This design was run with a modified .lib file in place of the original IHP SG13G2 PDK's. Gate delays, capacitances and power were changed (see the excerpt below), so these are not the results of the original IHP SG13G2. The PDK's .lef, .gds and wire RC files are unchanged.

## config.mk

```make
export PLATFORM = ihp-sg13g2
export DESIGN_NAME = tiny45_load_store
export DESIGN_NICKNAME = d
export VERILOG_FILES = /design/src/rtl/tiny45_pkg.sv /design/src/rtl/tiny45_load_align.sv /design/src/rtl/tiny45_load_store.sv
export SDC_FILE = /design/constraint.sdc
export NUM_CORES = 1
export LEC_CHECK = 0
export BUFFER_PORTS_ARGS = -buffer_cell sg13g2_buf_2
export CORE_AREA = 20 20 228 231
export CTS_BUF_LIST = sg13g2_buf_4
export CTS_CLUSTER_DIAMETER = 100
export DETAILED_ROUTE_END_ITERATION = 16
export DIE_AREA = 0 0 248 251
export LIB_FILES = /design/modified/sg13g2_stdcell_typ_1p20V_25C.lib
export PLACE_DENSITY = 0.41
export SLEW_MARGIN = 20
export SYNTH_ARGS = -nofsm -noshare
export SYNTH_HDL_FRONTEND = slang
export SYNTH_SLANG_ARGS = --single-unit
```

## constraint.sdc

```tcl
create_clock -name clk -period 1.3 [get_ports clk]
set_input_delay 0.065 -clock clk [delete_from_list [all_inputs] [get_ports clk]]
set_output_delay 0.065 -clock clk [all_outputs]
set_load 0.005 [all_outputs]
```

## src/rtl/tiny45_pkg.sv

```systemverilog
// Shared definitions for the tiny45 load/store path: funct3 encodings,
// LSU state encoding, access-size decode and alignment helpers.
package tiny45_pkg;

    localparam int NIBBLE_W = 4;
    localparam int WORD_W   = 32;
    localparam int NIBBLES  = WORD_W / NIBBLE_W;

    localparam logic [2:0] MEM_B  = 3'b000;
    localparam logic [2:0] MEM_H  = 3'b001;
    localparam logic [2:0] MEM_W  = 3'b010;
    localparam logic [2:0] MEM_BU = 3'b100;
    localparam logic [2:0] MEM_HU = 3'b101;

    typedef enum logic [2:0] {
        ST_IDLE    = 3'd0,
        ST_ACAP    = 3'd1,
        ST_SWAIT   = 3'd2,
        ST_SCAP    = 3'd3,
        ST_SDROP   = 3'd4,
        ST_BUS     = 3'd5,
        ST_LWAIT   = 3'd6,
        ST_LSTREAM = 3'd7
    } lsu_state_e;

    typedef enum logic [1:0] {
        SZ_B = 2'd0,
        SZ_H = 2'd1,
        SZ_W = 2'd2
    } mem_size_e;

    // Unused funct3 codes (011, 11x) fall back to a full word access.
    function automatic mem_size_e op_size(input logic [2:0] op);
        mem_size_e sz;
        case (op)
            MEM_B, MEM_BU: sz = SZ_B;
            MEM_H, MEM_HU: sz = SZ_H;
            default:       sz = SZ_W;
        endcase
        return sz;
    endfunction

    function automatic logic addr_misaligned(input logic [2:0] op, input logic [1:0] a);
        logic mis;
        case (op_size(op))
            SZ_B:    mis = 1'b0;
            SZ_H:    mis = a[0];
            default: mis = (a != 2'b00);
        endcase
        return mis;
    endfunction

endpackage

```

## src/rtl/tiny45_load_align.sv

```systemverilog
// Byte-lane steering: extends read data by size/sign and builds the
// write strobes and lane-replicated write data for stores.
module tiny45_load_align
    import tiny45_pkg::*;
(
    input  logic [WORD_W-1:0] i_rdata,
    input  logic [WORD_W-1:0] i_sdata,
    input  logic [1:0]        i_addr_lo,
    input  logic [2:0]        i_mem_op,
    output logic [WORD_W-1:0] o_load_word,
    output logic [3:0]        o_wstrb,
    output logic [WORD_W-1:0] o_wdata
);

    logic [7:0]  w_byte;
    logic [15:0] w_half;
    logic        w_signed;

    // Lane select, extension and store replication for the decoded size.
    always_comb begin
        w_signed = ~i_mem_op[2];
        w_half   = i_addr_lo[1] ? i_rdata[31:16] : i_rdata[15:0];
        case (i_addr_lo)
            2'd0:    w_byte = i_rdata[7:0];
            2'd1:    w_byte = i_rdata[15:8];
            2'd2:    w_byte = i_rdata[23:16];
            default: w_byte = i_rdata[31:24];
        endcase
        case (op_size(i_mem_op))
            SZ_B: begin
                o_load_word = {{24{w_signed & w_byte[7]}}, w_byte};
                o_wstrb     = 4'b0001 << i_addr_lo;
                o_wdata     = {4{i_sdata[7:0]}};
            end
            SZ_H: begin
                o_load_word = {{16{w_signed & w_half[15]}}, w_half};
                o_wstrb     = 4'b0011 << i_addr_lo;
                o_wdata     = {2{i_sdata[15:0]}};
            end
            default: begin
                o_load_word = i_rdata;
                o_wstrb     = 4'b1111;
                o_wdata     = i_sdata;
            end
        endcase
    end

endmodule

```

## src/rtl/tiny45_load_store.sv

```systemverilog
// Load/store unit behind the nibble-serial tiny45 core: captures address and
// store data from the core, runs one bus transaction, streams loads back.
module tiny45_load_store
    import tiny45_pkg::*;
#(
    parameter int ADDR_BITS = 32
) (
    input  logic                 clk,
    input  logic                 rstn,
    input  logic [2:0]           counter,
    input  logic                 address_ready,
    input  logic                 is_load,
    input  logic                 is_store,
    input  logic                 instr_complete,
    input  logic [2:0]           mem_op,
    input  logic [31:0]          core_data,
    output logic [3:0]           data_in,
    output logic                 load_data_ready,
    output logic                 bus_valid,
    output logic                 bus_we,
    output logic [ADDR_BITS-1:0] bus_addr,
    output logic [3:0]           bus_wstrb,
    output logic [31:0]          bus_wdata,
    input  logic                 bus_ready,
    input  logic [31:0]          bus_rdata,
    output logic                 busy,
    output logic                 err
);

    lsu_state_e           r_state;
    lsu_state_e           w_next_state;
    logic [2:0]           r_op;
    logic                 r_is_load;
    logic [ADDR_BITS-1:0] r_addr;
    logic [31:0]          r_sdata;
    logic [31:0]          r_word;
    logic                 r_err;

    logic                 w_mis;
    logic                 w_st_done;
    logic [31:0]          w_load_word;
    logic [3:0]           w_wstrb;
    logic [31:0]          w_wdata;

    assign w_mis     = addr_misaligned(r_op, core_data[1:0]);
    assign w_st_done = instr_complete & is_store;

    tiny45_load_align u_align (
        .i_rdata     (bus_rdata),
        .i_sdata     (r_sdata),
        .i_addr_lo   (r_addr[1:0]),
        .i_mem_op    (r_op),
        .o_load_word (w_load_word),
        .o_wstrb     (w_wstrb),
        .o_wdata     (w_wdata)
    );

    // State register, capture registers and the err pulse.
    always_ff @(posedge clk or negedge rstn) begin
        if (!rstn) begin
            r_state   <= ST_IDLE;
            r_op      <= 3'b000;
            r_is_load <= 1'b0;
            r_addr    <= '0;
            r_sdata   <= 32'h0000_0000;
            r_word    <= 32'h0000_0000;
            r_err     <= 1'b0;
        end else begin
            r_state <= w_next_state;
            r_err   <= (address_ready && (r_state != ST_IDLE)) ||
                       ((r_state == ST_ACAP) && w_mis);
            case (r_state)
                ST_IDLE: begin
                    if (address_ready) begin
                        r_op      <= mem_op;
                        r_is_load <= is_load;
                    end
                end
                ST_ACAP: begin
                    r_addr <= core_data[ADDR_BITS-1:0];
                    if (w_mis) begin
                        r_word <= 32'h0000_0000;
                    end
                end
                ST_SCAP: r_sdata <= core_data;
                ST_BUS: begin
                    if (bus_ready && r_is_load) begin
                        r_word <= w_load_word;
                    end
                end
                default: ;
            endcase
        end
    end

    // Next-state logic; a store may complete while its address is still being captured.
    always_comb begin
        w_next_state = r_state;
        case (r_state)
            ST_IDLE: begin
                if (address_ready) w_next_state = ST_ACAP;
                else               w_next_state = ST_IDLE;
            end
            ST_ACAP: begin
                if (w_mis) begin
                    if (r_is_load)      w_next_state = ST_LWAIT;
                    else if (w_st_done) w_next_state = ST_IDLE;
                    else                w_next_state = ST_SDROP;
                end else begin
                    if (r_is_load)      w_next_state = ST_BUS;
                    else if (w_st_done) w_next_state = ST_SCAP;
                    else                w_next_state = ST_SWAIT;
                end
            end
            ST_SWAIT: begin
                if (w_st_done) w_next_state = ST_SCAP;
                else           w_next_state = ST_SWAIT;
            end
            ST_SCAP: w_next_state = ST_BUS;
            ST_SDROP: begin
                if (w_st_done) w_next_state = ST_IDLE;
                else           w_next_state = ST_SDROP;
            end
            ST_BUS: begin
                if (!bus_ready)     w_next_state = ST_BUS;
                else if (r_is_load) w_next_state = ST_LWAIT;
                else                w_next_state = ST_IDLE;
            end
            ST_LWAIT: begin
                if (counter == 3'd7) w_next_state = ST_LSTREAM;
                else                 w_next_state = ST_LWAIT;
            end
            ST_LSTREAM: begin
                if (counter == 3'd7) w_next_state = ST_IDLE;
                else                 w_next_state = ST_LSTREAM;
            end
            default: w_next_state = ST_IDLE;
        endcase
    end

    // Outputs decoded from registered state; bus fields are zero outside BUS.
    always_comb begin
        busy            = (r_state != ST_IDLE);
        err             = r_err;
        bus_valid       = (r_state == ST_BUS);
        load_data_ready = (r_state == ST_LSTREAM);
        if (bus_valid) begin
            bus_we    = ~r_is_load;
            bus_addr  = {r_addr[ADDR_BITS-1:2], 2'b00};
            bus_wstrb = r_is_load ? 4'b0000 : w_wstrb;
            bus_wdata = r_is_load ? 32'h0000_0000 : w_wdata;
        end else begin
            bus_we    = 1'b0;
            bus_addr  = '0;
            bus_wstrb = 4'b0000;
            bus_wdata = 32'h0000_0000;
        end
        if (load_data_ready) begin
            data_in = r_word[{counter, 2'b00} +: 4];
        end else begin
            data_in = 4'h0;
        end
    end

endmodule

```

## ihp-sg13g2_excerpts/config.mk

```make
# Excerpt of ihp-sg13g2/config.mk
# The design's config.mk overrides what is set with ?=.
export DONT_USE_CELLS += \
sg13g2_lgcp_1 \
sg13g2_sighold \
sg13g2_slgcp_1 \
sg13g2_dfrbp_2
export MIN_ROUTING_LAYER    ?= Metal2
export MAX_ROUTING_LAYER    ?= Metal5
```

## ihp-sg13g2_excerpts/tech.lef

```lef
# Excerpt of ihp-sg13g2/lef/sg13g2_tech.lef
LAYER Metal2
  TYPE ROUTING ;
  DIRECTION VERTICAL ;
  PITCH 0.48 ;
  WIDTH 0.20 ;
END Metal2
LAYER Metal3
  TYPE ROUTING ;
  DIRECTION HORIZONTAL ;
  PITCH 0.42 ;
  WIDTH 0.20 ;
END Metal3
LAYER Metal4
  TYPE ROUTING ;
  DIRECTION VERTICAL ;
  PITCH 0.48 ;
  WIDTH 0.20 ;
END Metal4
LAYER Metal5
  TYPE ROUTING ;
  DIRECTION HORIZONTAL ;
  PITCH 0.42 ;
  WIDTH 0.20 ;
END Metal5
# Excerpt of ihp-sg13g2/lef/sg13g2_stdcell.lef
SITE CoreSite
  CLASS CORE ;
  SIZE 0.48 BY 3.78 ;
END CoreSite
```

## ihp-sg13g2_excerpts/setRC.tcl

```tcl
# Excerpt of ihp-sg13g2/setRC.tcl
# Resistance in kohm and capacitance in pF, per um of wire. Final timing uses extracted values instead.
set_layer_rc -layer Metal2 -resistance 2.53519E-03 -capacitance 1.69121E-04
set_layer_rc -layer Metal3 -resistance 1.54329E-03 -capacitance 1.82832E-04
set_layer_rc -layer Metal4 -resistance 6.31424E-04 -capacitance 1.66454E-04
set_layer_rc -layer Metal5 -resistance 6.84051E-04 -capacitance 8.57431E-05
set_wire_rc -signal -resistance 2.07259E-03 -capacitance 1.73072E-04
set_wire_rc -clock -resistance 2.48603E-03 -capacitance 1.44812E-04
```

## ihp-sg13g2_excerpts/modified/cells.lib

```liberty
/* modified .lib: these are not the original PDK's values */
/* Excerpt of the modified library that the flow read. It holds, for a selection of cell families,
   the type with the most total area after synthesis of the first run. It also covers part of the
   worst setup path after layout of the first run. Some of that path's arcs have their delay table,
   with only the index points near the path's slews and loads. Further tables are examples, with
   their first few index points only. Other cells, attributes and tables are omitted. */
/* /design/modified/sg13g2_stdcell_typ_1p20V_25C.lib (modified) */
library (sg13g2_stdcell_typ_1p20V_25C) {
  delay_model : table_lookup;
  capacitive_load_unit (1,pf);
  leakage_power_unit : "1pW";
  time_unit : "1ns";
  voltage_unit : "1V";
  nom_voltage : 1.2;
  power_lut_template (POWER_7x7ds1) {
    variable_1 : input_transition_time;
    variable_2 : total_output_net_capacitance;
  }
  lu_table_template (TIMING_DELAY_7x7ds1) {
    variable_1 : input_net_transition;
    variable_2 : total_output_net_capacitance;
  }
  power_lut_template (passive_POWER_7x1ds1) {
    variable_1 : input_transition_time;
  }
  cell (sg13g2_a21oi_1) {
    area : 9.072;
    cell_leakage_power : 198.045;
    pin (Y) {
      direction : "output";
      function : "!((A1*A2)+B1)";
      max_capacitance : 0.3;
      timing () {
        related_pin : "A1";
        timing_sense : negative_unate;
        timing_type : combinational;
        cell_rise (TIMING_DELAY_7x7ds1) {
          index_1 ("0.0186, 0.0966");
          index_2 ("0.001, 0.0234");
          values ( \
            "0.0394046, 0.150111", \
            "0.0610242, 0.177376" \
          );
        }
      }
    }
    pin (A1) {
      direction : "input";
      capacitance : 0.00319476;
      rise_capacitance : 0.00316508;
      fall_capacitance : 0.00322444;
    }
    pin (A2) {
      direction : "input";
      capacitance : 0.00323246;
      rise_capacitance : 0.00328157;
      fall_capacitance : 0.00318335;
    }
    pin (B1) {
      direction : "input";
      capacitance : 0.00305099;
      rise_capacitance : 0.00312573;
      fall_capacitance : 0.00297626;
    }
  }
  cell (sg13g2_and2_1) {
    area : 9.072;
    cell_leakage_power : 187.15;
    pin (X) {
      direction : "output";
      function : "(A*B)";
      max_capacitance : 0.3;
      timing () {
        related_pin : "A";
        timing_sense : positive_unate;
        timing_type : combinational;
        cell_rise (TIMING_DELAY_7x7ds1) {
          index_1 ("0.0186, 0.0966");
          index_2 ("0.001, 0.0234");
          values ( \
            "0.0861867, 0.175607", \
            "0.128033, 0.218719" \
          );
        }
      }
    }
    pin (A) {
      direction : "input";
      capacitance : 0.00254256;
      rise_capacitance : 0.00254437;
      fall_capacitance : 0.00254074;
    }
    pin (B) {
      direction : "input";
      capacitance : 0.00253612;
      rise_capacitance : 0.0025895;
      fall_capacitance : 0.00248274;
    }
  }
  cell (sg13g2_buf_1) {
    area : 7.2576;
    pin (X) {
      direction : "output";
      function : "A";
      max_capacitance : 0.3;
      timing () {
        related_pin : "A";
        timing_sense : positive_unate;
        timing_type : combinational;
        cell_fall (TIMING_DELAY_7x7ds1) {
          index_1 ("0.0186, 0.0966");
          index_2 ("0.001, 0.0234, 0.039");
          values ( \
            "0.0400507, 0.0819972, 0.108508", \
            "0.0649658, 0.108023, 0.134585" \
          );
        }
      }
    }
    pin (A) {
      direction : "input";
      capacitance : 0.00237656;
      rise_capacitance : 0.00240737;
      fall_capacitance : 0.00234575;
    }
  }
  cell (sg13g2_buf_8) {
    area : 23.5872;
    cell_leakage_power : 831.228;
    pin (X) {
      direction : "output";
      function : "A";
      max_capacitance : 2.4;
    }
    pin (A) {
      direction : "input";
      capacitance : 0.00899407;
      rise_capacitance : 0.00914429;
      fall_capacitance : 0.00884386;
    }
  }
  cell (sg13g2_dfrbpq_1) {
    area : 48.9888;
    cell_leakage_power : 689.197;
    pin (Q) {
      direction : "output";
      function : "IQ";
      max_capacitance : 0.3;
    }
    pin (CLK) {
      direction : "input";
      capacitance : 0.00249271;
      rise_capacitance : 0.00267242;
      fall_capacitance : 0.00228306;
      internal_power () {
        rise_power (passive_POWER_7x1ds1) {
          index_1 ("0.0186, 0.0966, 0.174");
          values ( \
            "0.0112677, 0.0108737, 0.0109006" \
          );
        }
      }
    }
    pin (D) {
      direction : "input";
      capacitance : 0.00127766;
      rise_capacitance : 0.00126858;
      fall_capacitance : 0.00128675;
    }
    pin (RESET_B) {
      direction : "input";
      capacitance : 0.00457799;
      rise_capacitance : 0.00458693;
      fall_capacitance : 0.00457054;
    }
    ff (IQ,IQN) {
      clear : "RESET_B'";
      clocked_on : "CLK";
      next_state : "D";
    }
  }
  cell (sg13g2_dfrbpq_2) {
    area : 50.8032;
    pin (Q) {
      direction : "output";
      function : "IQ";
      max_capacitance : 0.6;
      timing () {
        related_pin : "CLK";
        timing_sense : non_unate;
        timing_type : rising_edge;
        cell_fall (TIMING_DELAY_7x7ds1) {
          index_1 ("0.0186, 0.0966");
          index_2 ("0.001, 0.0468");
          values ( \
            "0.208495, 0.286461", \
            "0.255466, 0.333343" \
          );
        }
      }
    }
    pin (CLK) {
      direction : "input";
      capacitance : 0.00250115;
      rise_capacitance : 0.00268116;
      fall_capacitance : 0.00229114;
    }
    pin (D) {
      direction : "input";
      capacitance : 0.00128095;
      rise_capacitance : 0.001272;
      fall_capacitance : 0.00128992;
    }
    pin (RESET_B) {
      direction : "input";
      capacitance : 0.00461765;
      rise_capacitance : 0.00462697;
      fall_capacitance : 0.00460988;
    }
    ff (IQ,IQN) {
      clear : "RESET_B'";
      clocked_on : "CLK";
      next_state : "D";
    }
  }
  cell (sg13g2_inv_1) {
    area : 5.4432;
    cell_leakage_power : 98.915;
    pin (Y) {
      direction : "output";
      function : "!(A)";
      max_capacitance : 0.3;
      timing () {
        related_pin : "A";
        timing_sense : negative_unate;
        timing_type : combinational;
        cell_rise (TIMING_DELAY_7x7ds1) {
          index_1 ("0.0186, 0.0966, 0.174");
          index_2 ("0.001, 0.0234");
          values ( \
            "0.0269398, 0.111215", \
            "0.0521818, 0.166866", \
            "0.0647917, 0.210949" \
          );
        }
      }
    }
    pin (A) {
      direction : "input";
      capacitance : 0.00275275;
      rise_capacitance : 0.00280243;
      fall_capacitance : 0.00270308;
    }
  }
  cell (sg13g2_mux2_1) {
    area : 18.144;
    cell_leakage_power : 406.459;
    pin (X) {
      direction : "output";
      function : "(!S*A0)+(S*A1)";
      max_capacitance : 0.3;
      timing () {
        related_pin : "A0";
        timing_sense : positive_unate;
        timing_type : combinational;
        cell_rise (TIMING_DELAY_7x7ds1) {
          index_1 ("0.0186, 0.0966, 0.174");
          index_2 ("0.001, 0.0234");
          values ( \
            "0.103424, 0.195873", \
            "0.149915, 0.242799", \
            "0.181552, 0.275605" \
          );
        }
      }
      internal_power () {
        related_pin : "S";
        rise_power (POWER_7x7ds1) {
          index_1 ("0.0186, 0.0966");
          index_2 ("0.001, 0.0234");
          values ( \
            "0.0143413, 0.0149426", \
            "0.014197, 0.0147678" \
          );
        }
      }
    }
    pin (A0) {
      direction : "input";
      capacitance : 0.00330885;
      rise_capacitance : 0.00335938;
      fall_capacitance : 0.00325832;
    }
    pin (A1) {
      direction : "input";
      capacitance : 0.00343269;
      rise_capacitance : 0.00348301;
      fall_capacitance : 0.00338236;
    }
    pin (S) {
      direction : "input";
      capacitance : 0.00600987;
      rise_capacitance : 0.00606494;
      fall_capacitance : 0.0059548;
    }
  }
  cell (sg13g2_nand3_1) {
    area : 9.072;
    cell_leakage_power : 157.804;
    pin (Y) {
      direction : "output";
      function : "!(A*B*C)";
      max_capacitance : 0.3;
      internal_power () {
        related_pin : "C";
        rise_power (POWER_7x7ds1) {
          index_1 ("0.0186, 0.0966, 0.174");
          index_2 ("0.001, 0.0234");
          values ( \
            "0.00323643, 0.00325284", \
            "0.00294427, 0.00310601", \
            "0.00302668, 0.00302839" \
          );
        }
      }
    }
    pin (A) {
      direction : "input";
      capacitance : 0.00264939;
      rise_capacitance : 0.00268248;
      fall_capacitance : 0.0026163;
    }
    pin (B) {
      direction : "input";
      capacitance : 0.00276873;
      rise_capacitance : 0.00286572;
      fall_capacitance : 0.00267174;
    }
    pin (C) {
      direction : "input";
      capacitance : 0.00274084;
      rise_capacitance : 0.00285223;
      fall_capacitance : 0.00262944;
    }
  }
  cell (sg13g2_nand3b_1) {
    area : 12.7008;
    pin (Y) {
      direction : "output";
      function : "!(!A_N*B*C)";
      max_capacitance : 0.3;
      timing () {
        related_pin : "A_N";
        timing_sense : positive_unate;
        timing_type : combinational;
        cell_fall (TIMING_DELAY_7x7ds1) {
          index_1 ("0.0186, 0.0966, 0.174");
          index_2 ("0.001, 0.0234, 0.039");
          values ( \
            "0.0723407, 0.203354, 0.292009", \
            "0.102324, 0.233355, 0.322264", \
            "0.120775, 0.251877, 0.340965" \
          );
        }
      }
    }
    pin (A_N) {
      direction : "input";
      capacitance : 0.00204476;
      rise_capacitance : 0.00207232;
      fall_capacitance : 0.00201718;
    }
    pin (B) {
      direction : "input";
      capacitance : 0.00273524;
      rise_capacitance : 0.00283249;
      fall_capacitance : 0.00263799;
    }
    pin (C) {
      direction : "input";
      capacitance : 0.00275065;
      rise_capacitance : 0.00286226;
      fall_capacitance : 0.00263905;
    }
  }
  cell (sg13g2_nor2_1) {
    area : 7.2576;
    cell_leakage_power : 200.675;
    pin (Y) {
      direction : "output";
      function : "!(A+B)";
      max_capacitance : 0.3;
    }
    pin (A) {
      direction : "input";
      capacitance : 0.00270621;
      rise_capacitance : 0.00268084;
      fall_capacitance : 0.00273157;
    }
    pin (B) {
      direction : "input";
      capacitance : 0.00259796;
      rise_capacitance : 0.00266357;
      fall_capacitance : 0.00253235;
    }
  }
  cell (sg13g2_nor2_2) {
    area : 10.8864;
    pin (Y) {
      direction : "output";
      function : "!(A+B)";
      max_capacitance : 0.3;
      timing () {
        related_pin : "A";
        timing_sense : negative_unate;
        timing_type : combinational;
        cell_rise (TIMING_DELAY_7x7ds1) {
          index_1 ("0.0186, 0.0966");
          index_2 ("0.039, 0.0648, 0.108");
          values ( \
            "0.186419, 0.278276, 0.43181", \
            "0.225153, 0.317531, 0.471541" \
          );
        }
      }
    }
    pin (A) {
      direction : "input";
      capacitance : 0.00516495;
      rise_capacitance : 0.00512426;
      fall_capacitance : 0.00520565;
    }
    pin (B) {
      direction : "input";
      capacitance : 0.00498784;
      rise_capacitance : 0.0051185;
      fall_capacitance : 0.00485718;
    }
  }
  cell (sg13g2_o21ai_1) {
    area : 9.072;
    cell_leakage_power : 141.837;
    pin (Y) {
      direction : "output";
      function : "!((A1+A2)*B1)";
      max_capacitance : 0.3;
      timing () {
        related_pin : "A2";
        timing_sense : negative_unate;
        timing_type : combinational;
        cell_rise (TIMING_DELAY_7x7ds1) {
          index_1 ("0.0966, 0.174, 0.3294");
          index_2 ("0.001, 0.0234");
          values ( \
            "0.114267, 0.32759", \
            "0.141105, 0.372834", \
            "0.179824, 0.45694" \
          );
        }
      }
    }
    pin (A1) {
      direction : "input";
      capacitance : 0.00421444;
      rise_capacitance : 0.00433023;
      fall_capacitance : 0.00409865;
    }
    pin (A2) {
      direction : "input";
      capacitance : 0.00417575;
      rise_capacitance : 0.00440942;
      fall_capacitance : 0.00394207;
    }
    pin (B1) {
      direction : "input";
      capacitance : 0.00401204;
      rise_capacitance : 0.00412453;
      fall_capacitance : 0.00389955;
    }
  }
  cell (sg13g2_or2_1) {
    area : 9.072;
    cell_leakage_power : 196.47;
    pin (X) {
      direction : "output";
      function : "(A+B)";
      max_capacitance : 0.3;
      timing () {
        related_pin : "A";
        timing_sense : positive_unate;
        timing_type : combinational;
        cell_rise (TIMING_DELAY_7x7ds1) {
          index_1 ("0.0186, 0.0966");
          index_2 ("0.001, 0.0234, 0.039");
          values ( \
            "0.055803, 0.121118, 0.164116", \
            "0.0925951, 0.158428, 0.201479" \
          );
        }
      }
    }
    pin (A) {
      direction : "input";
      capacitance : 0.00301187;
      rise_capacitance : 0.00300035;
      fall_capacitance : 0.00302339;
    }
    pin (B) {
      direction : "input";
      capacitance : 0.00280249;
      rise_capacitance : 0.00286573;
      fall_capacitance : 0.00273923;
    }
  }
  cell (sg13g2_tielo) {
    area : 7.2576;
    cell_leakage_power : 72.8885;
    pin (L_LO) {
      direction : "output";
      function : "0";
    }
  }
  cell (sg13g2_xnor2_1) {
    area : 14.5152;
    cell_leakage_power : 315.523;
    pin (Y) {
      direction : "output";
      function : "!(A^B)";
      max_capacitance : 0.3;
      timing () {
        related_pin : "A";
        timing_sense : non_unate;
        timing_type : combinational;
        cell_rise (TIMING_DELAY_7x7ds1) {
          index_1 ("0.0186, 0.0966");
          index_2 ("0.001, 0.0234");
          values ( \
            "0.0630995, 0.216241", \
            "0.0950478, 0.253556" \
          );
        }
      }
    }
    pin (A) {
      direction : "input";
      capacitance : 0.00500339;
      rise_capacitance : 0.00503293;
      fall_capacitance : 0.00497385;
    }
    pin (B) {
      direction : "input";
      capacitance : 0.0045286;
      rise_capacitance : 0.00454755;
      fall_capacitance : 0.00450964;
    }
  }
}
```

(results with the modified .lib)
---- The excerpt's cells in the synthesized netlist of the first run ----
instances and area
  cell type         count  total area (um2)
  dfrbpq_1          104    5094.8
  mux2_1            76     1378.9
  nand3_1           76     689.5
  and2_1            51     462.7
  a21oi_1           40     362.9
  o21ai_1           34     308.4
  buf_8             9      212.3
  buf_1             25     181.4
  nand3b_1          9      114.3
  nor2_1            9      65.3
  inv_1             10     54.4
  or2_1             5      45.4
  nor2_2            2      21.8
  xnor2_1           1      14.5
  tielo             1      7.3
  other types (19)  143    1622.0
  all cells         595    10636.0

---- Slew, load and delay along the final worst setup path of the first run ----
Extracted parasitics: loads include the wires, and delays are computed at the effective capacitance, not at the whole load.
launch
  path type ............................... register -> register
  clock arrival at the launching flip-flop .. 0.2265 ns
arcs
  cell type  timing arc  edges         wire delay to the input (ns)  input transition (ns)  fanout  load (pF)  arc delay (ns)
  dfrbpq_2   CLK -> Q    rise -> fall  0.0000                        0.0436                 3       0.0104     0.2395
  nand3b_1   A_N -> Y    fall -> fall  0.0001                        0.0370                 1       0.0033     0.0928
  buf_2      A -> X      fall -> fall  0.0000                        0.0537                 3       0.0138     0.0719
  buf_1      A -> X      fall -> fall  0.0002                        0.0259                 4       0.0226     0.0826
  nor2_2     A -> Y      fall -> rise  0.0003                        0.0589                 7       0.0475     0.2357
  o21ai_1    B1 -> Y     rise -> fall  0.0017                        0.2572                 1       0.0075     0.1498
  o21ai_1    A2 -> Y     fall -> rise  0.0001                        0.1176                 1       0.0056     0.1661
end of the path
  arrival time ............................ 1.2673 ns
  data required time ...................... 1.3402 ns
  slack ................................... 0.0729 ns

(results with the modified .lib)
==> results.md, run 1 <==
* Buf/Inv on CP at 2
* Gpl congestion at ~0.56
* Reg2Reg Setup Slack at 0.07 ns
* Failing checks: max-fanout violations
* Chip width at roughly 250 microns
* Max incr delay on CP at between 0.2 and 0.25 ns
* H-Tree Depth at 4
* Initial DRC Count at between 200 and 250
* DP Cell Count at just under 800
* Period utilization at 94.4%
* Maximum vdd ir drop at approximately 11 mV
* Worst Skew at approximately 0.0074 ns
* Hold_sp: bus_rdata[21]
* Largest net degree at the start of global routing at 17
* Hold Crit Class: input pin to flop
* Synth Cell Area at between 0.01 and 0.015 sq mm
* Max-Cap Viols at 0
* Max-slew violation count at 0
* Class of the most critical setup path: flop to flop
* PwrDens at between 1000 and 1500 mW/mm^2
* Total CTS buffers at 17
* Reg2reg end: r_word[1]$_DFFE_PN0P_
* CP required at between 1 and 1.5 ns
* P_leak at 2.50 uW
* Worst slew margin at 89.7%
* Final setup violation count at 0
* Final Non-Filler Cells at 828
* Worst path top cell family by delay: simple AND/OR/NAND/NOR gates
* Hold Path Stages at 3
* Wire per inst at roughly 37 microns
* Worst Hold Path EP: r_word[21]$_DFFE_PN0P_
* Reg2Reg Launch Point: r_state[1]$_DFF_PN0_
* Post-Route WL at 30500 microns
* Vias per cell at between 6 and 7
* Number of fill cells at around 3000
* Root Driver: buf_4
* Crit end category: flop
* Worst Path Arrival at 1.27 ns
* Cells on worst reg2reg path at 6
* Initial cell density of the core at about a quarter
* IO Port Bufs at ~150
* Die Y at about 250 microns
* Pwr Total at between 10000 and 15000 uW
* CTS sink count at around 100
* CTS tree: built
* Floorplan die area at a little over 0.06 sq mm
* Critical path fanouts, max at 7
* Core Area at 0.0432 sq mm
* Syn Area/Cell at between 15 and 20 sq um
* Worst-path clk slew at roughly 0.04 ns
* Final hold violations at 0
* Vias post-DR at between 5000 and 6000
* Status: finished with violations
* Vias in the first global route at approximately 5400
* Library cells used by synthesis at 34
* Hold Buf Count CTS at 0
* Slowest CP cell: dfrbpq_2
* Share of cells above drive strength 1 at 27.2%
* YS warnings at 1
* Post-route minimum period at 1.23 ns
* Clock latency on the worst-skew pair at 0.23 ns
* Longest Clk Path Bufs at 2
* Critical-path cell list: nand3b_1 -> buf_2 -> buf_1 -> nor2_2 -> o21ai_1 -> o21ai_1
* F_max at 815 MHz
* Number of I/O pins at 154
* Antenna Nets Post-Route at 0
* First-pass GRT wire length at 44000 microns
* Gate count after technology mapping at between 500 and 600
* Ant. Diodes at 0
* Nets at roughly 900
* Post-synthesis sequential area ratio at 47.9%
* Row cnt at 55
* # Taps at 0
* Max-fanout violation count at 1
* Area growth syn-to-layout at 18.8%
* Slew @ Worst Pin at around 0.26 ns
* Detailed placement HPWL at between 20000 and 30000 microns
* Detailed Routing Iterations Pass 1 at 4
* CP dominant cell by count: o21ai_1
* Critical path startpoint category: flop
* Remaining DRCs at 0
* Initial antenna violation count at 0
* GRT Total Usage at approximately 6.5%
* Synth Register Bits at ~100
* Aggregate global routing overflow at 0
## per-stage QoR
step	instance area (sq um)	setup TNS [ns]	setup WS (ns)	hold WS [ns]	util, %
CTS	12500	0	0.000298	0.00540	29.0
global placement	12200	0	0.0326	0.266	28.2
global route	12600	-0.00783	-0.00534	0.00199	29.2
floorplan	10600	0	0.177	0.183	-
finish	12600	0	0.0729	0.0264	29.2
detailed placement	12200	0	0.000828	0.264	28.2
## metal layers
layer,vias up,GRT usage (%),wire length (microns)
Metal1,2597,-,-
Metal2,2411,15.7,15800
Metal3,74,10.7,14300
Metal4,0,0,365
Metal5,-,0,0
## worst max path at each step
stage,startpoint,slack [ns],endpoint,cells past startpoint
final,r_state[1]$_DFF_PN0_,0.07,r_word[1]$_DFFE_PN0P_,6
after global routing,r_state[0]$_DFF_PN0_,-0.005,r_word[12]$_DFFE_PN0P_,8
after CTS,r_op[0]$_DFFE_PN0P_,0.0003,bus_wdata[29],6
after detailed placement,r_addr[1]$_DFFE_PN0P_,0.0008,r_word[20]$_DFFE_PN0P_,5
after global placement,r_addr[1]$_DFFE_PN0P_,0.03,r_word[1]$_DFFE_PN0P_,5
after floorplan,r_addr[1]$_DFFE_PN0P_,0.18,r_word[24]$_DFFE_PN0P_,7
## report_power, final
part	switching [uW]	internal, uW
registers	675	6410
logic	2210	3420
clock network	739	685
total	3630	10500
## flip-flops by register name, indices dropped and copies added (netlist names)
name	flops
err	1
r_addr	32
r_is_load	1
r_op	3
r_sdata	32
r_state	3
r_word	32
## cells in the final DEF (no fill, tap or decap), types with 24 or more instances in the layout
cell type / netlist / layout
dfrbpq_1: 104 / 98
nand3_1: 76 / 76
a21oi_1: 40 / 36
nand2_1: 65 / 65
buf_4: 7 / 24
and2_1: 51 / 51
buf_2: 13 / 171
buf_1: 25 / 80
o21ai_1: 34 / 34
mux2_1: 76 / 76
## Yosys cell counts
master	number	area share [%]
tielo	1	0.068
nor2_1	9	0.61
nand4_1	3	0.31
or2_1	5	0.43
nor3_1	2	0.17
nor2b_2	1	0.12
xnor2_1	1	0.14
nand2_1	65	4.4
nand3_1	76	6.5
inv_2	1	0.068
a22oi_1	1	0.10
nand2b_1	15	1.3
buf_8	9	2.0
buf_16	2	0.85
buf_1	25	1.7
nor2b_1	4	0.34
and2_1	51	4.4
mux2_1	76	13
a21o_1	10	1.2
dfrbpq_1	104	48
nand3b_1	9	1.1
buf_4	7	0.96
inv_1	10	0.51
o21ai_1	34	2.9
a21oi_1	40	3.4
nand2_2	2	0.20
a21oi_2	1	0.14
mux4_1	8	2.9
buf_2	13	1.1
nor3_2	3	0.46
a221oi_1	2	0.27
and4_1	1	0.14
and3_1	2	0.24
nor2_2	2	0.20
## cell families after synthesis
| group | Yosys count | synth area share [%] |
|---|---|---|
| xor+xnor | 1 | 0.136 |
| flops | 104 | 47.9 |
| buf+inv | 67 | 7.20 |
| simple gates | 250 | 20.8 |
| compound gates | 88 | 8.02 |
| other cells | 1 | 0.0682 |
| mux | 84 | 15.8 |
## timing repair
item                       4_1_cts  5_1_grt
cloned                           0        0
gates resized for setup         16       13
pin swaps                        2        6
setup buffers                    2        8
setup endpoints to repair       46       77
## worst reg2reg max path, stage delays in order (launching register included)
cell	delay, ns
dfrbpq_2	0.24
nand3b_1	0.09
buf_2	0.07
buf_1	0.08
nor2_2	0.24
o21ai_1	0.15
o21ai_1	0.17
## area by class of cell
cell class	instances	area [sq um]	area share (%)
clock inverter	8	43.5	0.345
clock buffer	17	247	1.95
tie	2	14.5	0.115
timing repair buffer	263	2350	18.6
multi-input combinational	423	4800	38.0
sequential	104	5110	40.4
inverter	11	68.9	0.546
(Power assumes the default switching activity.)
==> run 2: changes to the inputs <==
--- a/config.mk
+++ b/config.mk
@@ -5,12 +5,13 @@
 export SDC_FILE = /design/constraint.sdc
 export NUM_CORES = 1
 export LEC_CHECK = 0
+export ABC_AREA = 1
 export BUFFER_PORTS_ARGS = -buffer_cell sg13g2_buf_2
-export CORE_AREA = 20 20 228 231
+export CORE_AREA = 20 20 229 232
 export CTS_BUF_LIST = sg13g2_buf_4
 export CTS_CLUSTER_DIAMETER = 100
 export DETAILED_ROUTE_END_ITERATION = 16
-export DIE_AREA = 0 0 248 251
+export DIE_AREA = 0 0 249 252
 export LIB_FILES = /design/modified/sg13g2_stdcell_typ_1p20V_25C.lib
 export PLACE_DENSITY = 0.41
 export SLEW_MARGIN = 20
(results with the modified .lib)
==> run 2 against run 1 <==
The flow still finishes with violations (max-fanout violations). Sequential share of layout area fell by 1.1 points. Cell count rose by 22%. First-iteration DRC count fell by 2.3%. Global-route usage rose by 0.15 points. Combinational power fell by 23%. Sequential power fell by 0.8%. Critical path depth rose by 3. Synthesized cell count rose by 29%. Final area rose by 2.8%. Setup slack improved by 0.019 ns. Synthesized area rose by 1.2%. Register-to-register slack improved by 0.03 ns. Largest power group unchanged. Highest routed layer is now Metal5.
==> results.md, run 2 <==
* GRT Total Usage at 6.63%
* Placed cell areas at roughly 0.013 sq mm
* P_leak at 2.48 uW
* Sw Share at a little over a quarter
* Initial cell density of the core at 24.8%
* Hold_sp: mem_op[1]
* Maximum vdd ir drop at ~25 mV
* Status: finished with violations
* Worst Skew at 0.00684 ns
* Slew @ Worst Pin at ~0.27 ns
* Post-Route WL at roughly 32000 microns
* Area share of the largest cell type after synthesis at 47.3%
* Cell-internal power at 9340 uW
* Metal2 WL at 16800 microns
* Remaining DRCs at 0
* Final setup violation count at 0
* Clock power frac at 11.2%
* CP required at 1.24 ns
* Reg2reg end: r_word[17]$_DFFE_PN0P_
* Top post-synthesis cells by area: dfrbpq_1, nand2_1, a21oi_1, nand3_1, nor2b_1
* Number of fill cells at just over 3000
* Class of the most critical setup path: flop to output pin
* Commonest cells in the synthesized netlist: nand2_1, dfrbpq_1, a21oi_1, nand3_1, inv_1
* Post-synth top area cell: dfrbpq_1
* Antenna Nets Post-Route at 0
* Max-fanout violation count at 1
* Max-slew violation count at 0
* CTS sink count at approximately 100
* Sw Pwr at approximately 3400 uW
* Cells on worst reg2reg path at 10
* Uppermost layer routed: Metal5
* Nets at between 1000 and 1500
* WL Metal3 at approximately 14000 microns
* Worst slew margin at 89.3%
* H-Tree Depth at 4
* Initial DRC Count at 215
* Worst Hold Path EP: r_op[1]$_DFFE_PN0P_
* Period utilization at 92.9%
* Post-synthesis sequential area ratio at roughly 47%
* Gpl congestion at around 0.56
* Aggregate global routing overflow at 0
* Hold Crit Class: input pin to flop
* Worst Path Arrival at ~1.1 ns
* Core Area at roughly 0.043 sq mm
* Pwr Total at about 13000 uW
* Library cells used by synthesis at 25
* Largest net degree at the start of global routing at 17
* # Taps at 0
* Final Cell Area at 0.0130 sq mm
* Chip width at 249 microns
* Final hold violations at 0
* Fin worst setup slack at around 0.092 ns
* CTS tree: built
* Critical path fanouts, max at 8
* Synth Register Bits at ~100
* Hold Path Stages at 3
* Initial antenna violation count at 0
* DR WL Metal4 at approximately 400 microns
* Max-Cap Viols at 0
* IO Port Bufs at between 150 and 200
* Reg2Reg Launch Point: r_state[1]$_DFF_PN0_
* Clock latency on the worst-skew pair at 0.22 ns
* Synth Cell Area at between 0.01 and 0.015 sq mm
* Worst-path clk slew at 0.04 ns
* Ys flop type: dfrbpq_1
* Wire per inst at roughly 31 microns
* Vias post-DR at roughly 5700
* Pre-CTS WS at ~0.03 ns
* Number of I/O pins at ~150
* F_max at around 830 MHz
* Detailed Routing Iterations Pass 1 at 4
* Row cnt at 55
* Vias per cell at 5.60
* Detailed placement HPWL at ~26000 microns
* Area growth syn-to-layout at 20.7%
* Post-route minimum period at roughly 1.2 ns
* Floorplan die area at approximately 0.063 sq mm
* Die Y at between 200 and 300 microns
* Gate count after technology mapping at between 700 and 800
* Reg2Reg Setup Slack at approximately 0.10 ns
* First-pass GRT wire length at about 46000 microns
* Total CTS buffers at 17
* Syn Area/Cell at about 14 sq um
* Root Driver: buf_4
* Ant. Diodes at 0
* Most instantiated library cell after synthesis: nand2_1
* Failing checks: max-fanout violations
* PwrDens at slightly below 1000 mW/mm^2
* Critical path startpoint category: flop
* Final TNS setup at 0 ns
* Crit end category: output pin
* Share of cells above drive strength 1 at about 25%
* Longest Clk Path Bufs at 2
* Largest regs: r_addr x32, r_sdata x32, r_word x32
* Combinational power share at between 30% and 40%
* Most common cell after layout, fill and taps aside: buf_2
* Share of power burned in registers at between 50% and 60%
* Vias in the first global route at 6092
* Most frequent cells in the layout: buf_2, nand2_1, a21oi_1, dfrbpq_1, buf_1
* YS warnings at 1
-- run 2: cell count changes after synthesis, moves of 40 or more --
cell     delta
a21oi_1    +60
and2_1     -51
inv_1      +47
mux2_1     -76
nand2_1    +78
nor2b_1    +40
-- run 2: metrics by stage --
stage | utilization, % | cells | hold WS (ns)
2_1_floorplan | - | 768 | 0.186
3_3_place_gp | 28.9 | 979 | 0.248
3_5_place_dp | 28.9 | 979 | 0.249
4_1_cts | 29.6 | 1007 | 0.00121
5_1_grt | 29.9 | 1011 | 0.000500
6_report | 29.9 | 1011 | 0.0287
-- run 2: kinds of logic (layout without fill, tap and decap cells) --
kind of cell           Yosys count  in the layout  synth area share (%)
DFF                            104            104                  47.3
buffers and inverters          122            365                  9.04
and+or+nand+nor                363            363                  27.7
AOI/OAI and AO/OA              177            177                  15.8
other                            1              2                0.0674
-- run 2: power by group through the flow --
stage / clock (uW) / combinational, uW / sequential, uW
after floorplan: 0 / 2970 / 6750
after global placement: 0 / 4300 / 7070
after detailed placement: 0 / 4300 / 7060
after CTS: 1490 / 4320 / 7030
after global routing: 1600 / 4830 / 7150
final: 1440 / 4330 / 7020
-- run 2: critical path, cell delays in order, from the launching register on --
cell      delay [ns]
dfrbpq_2        0.25
inv_4           0.05
nand3_1         0.13
nor2_2          0.08
buf_2           0.08
inv_2           0.04
buf_4           0.07
buf_4           0.07
nor2b_1         0.07
buf_2           0.07
-- run 2: worst max path at each step --
stage	startpoint	to	slack, ns
after floorplan	r_op[0]$_DFFE_PN0P_	r_word[31]$_DFFE_PN0P_	0.22
after global placement	r_op[1]$_DFFE_PN0P_	r_word[17]$_DFFE_PN0P_	0.09
after detailed placement	r_state[2]$_DFF_PN0_	bus_wdata[2]	0.03
after CTS	r_state[1]$_DFF_PN0_	bus_wdata[2]	0.008
after global routing	r_state[1]$_DFF_PN0_	bus_wdata[18]	-0.0008
final	r_state[1]$_DFF_PN0_	bus_wdata[5]	0.09
-- run 2: layer usage --
| metal | up-vias | track usage, % |
|---|---|---|
| Metal1 | 3056 | - |
| Metal2 | 2538 | 16.0 |
| Metal4 | 2 | 0 |
| Metal5 | - | 0 |
| Metal3 | 61 | 11.0 |
-- run 2: what timing repair did --
item	CTS	global route
hold endpoints to repair	0	2
hold buffers	0	2
pin swaps	3	1
endpoints found under the setup margin	59	60
setup buffers	3	2
gates cloned	0	0
resized for setup	10	20
-- run 2: layout make-up --
type / count / area, sq um / share of cell area [%]
inverter: 67 / 426 / 3.28
sequential: 104 / 5100 / 39.3
tie: 2 / 14.5 / 0.112
multi-input combinational: 540 / 4720 / 36.4
timing repair buffer: 273 / 2430 / 18.7
clock inverter: 8 / 43.5 / 0.335
clock buffer: 17 / 247 / 1.90
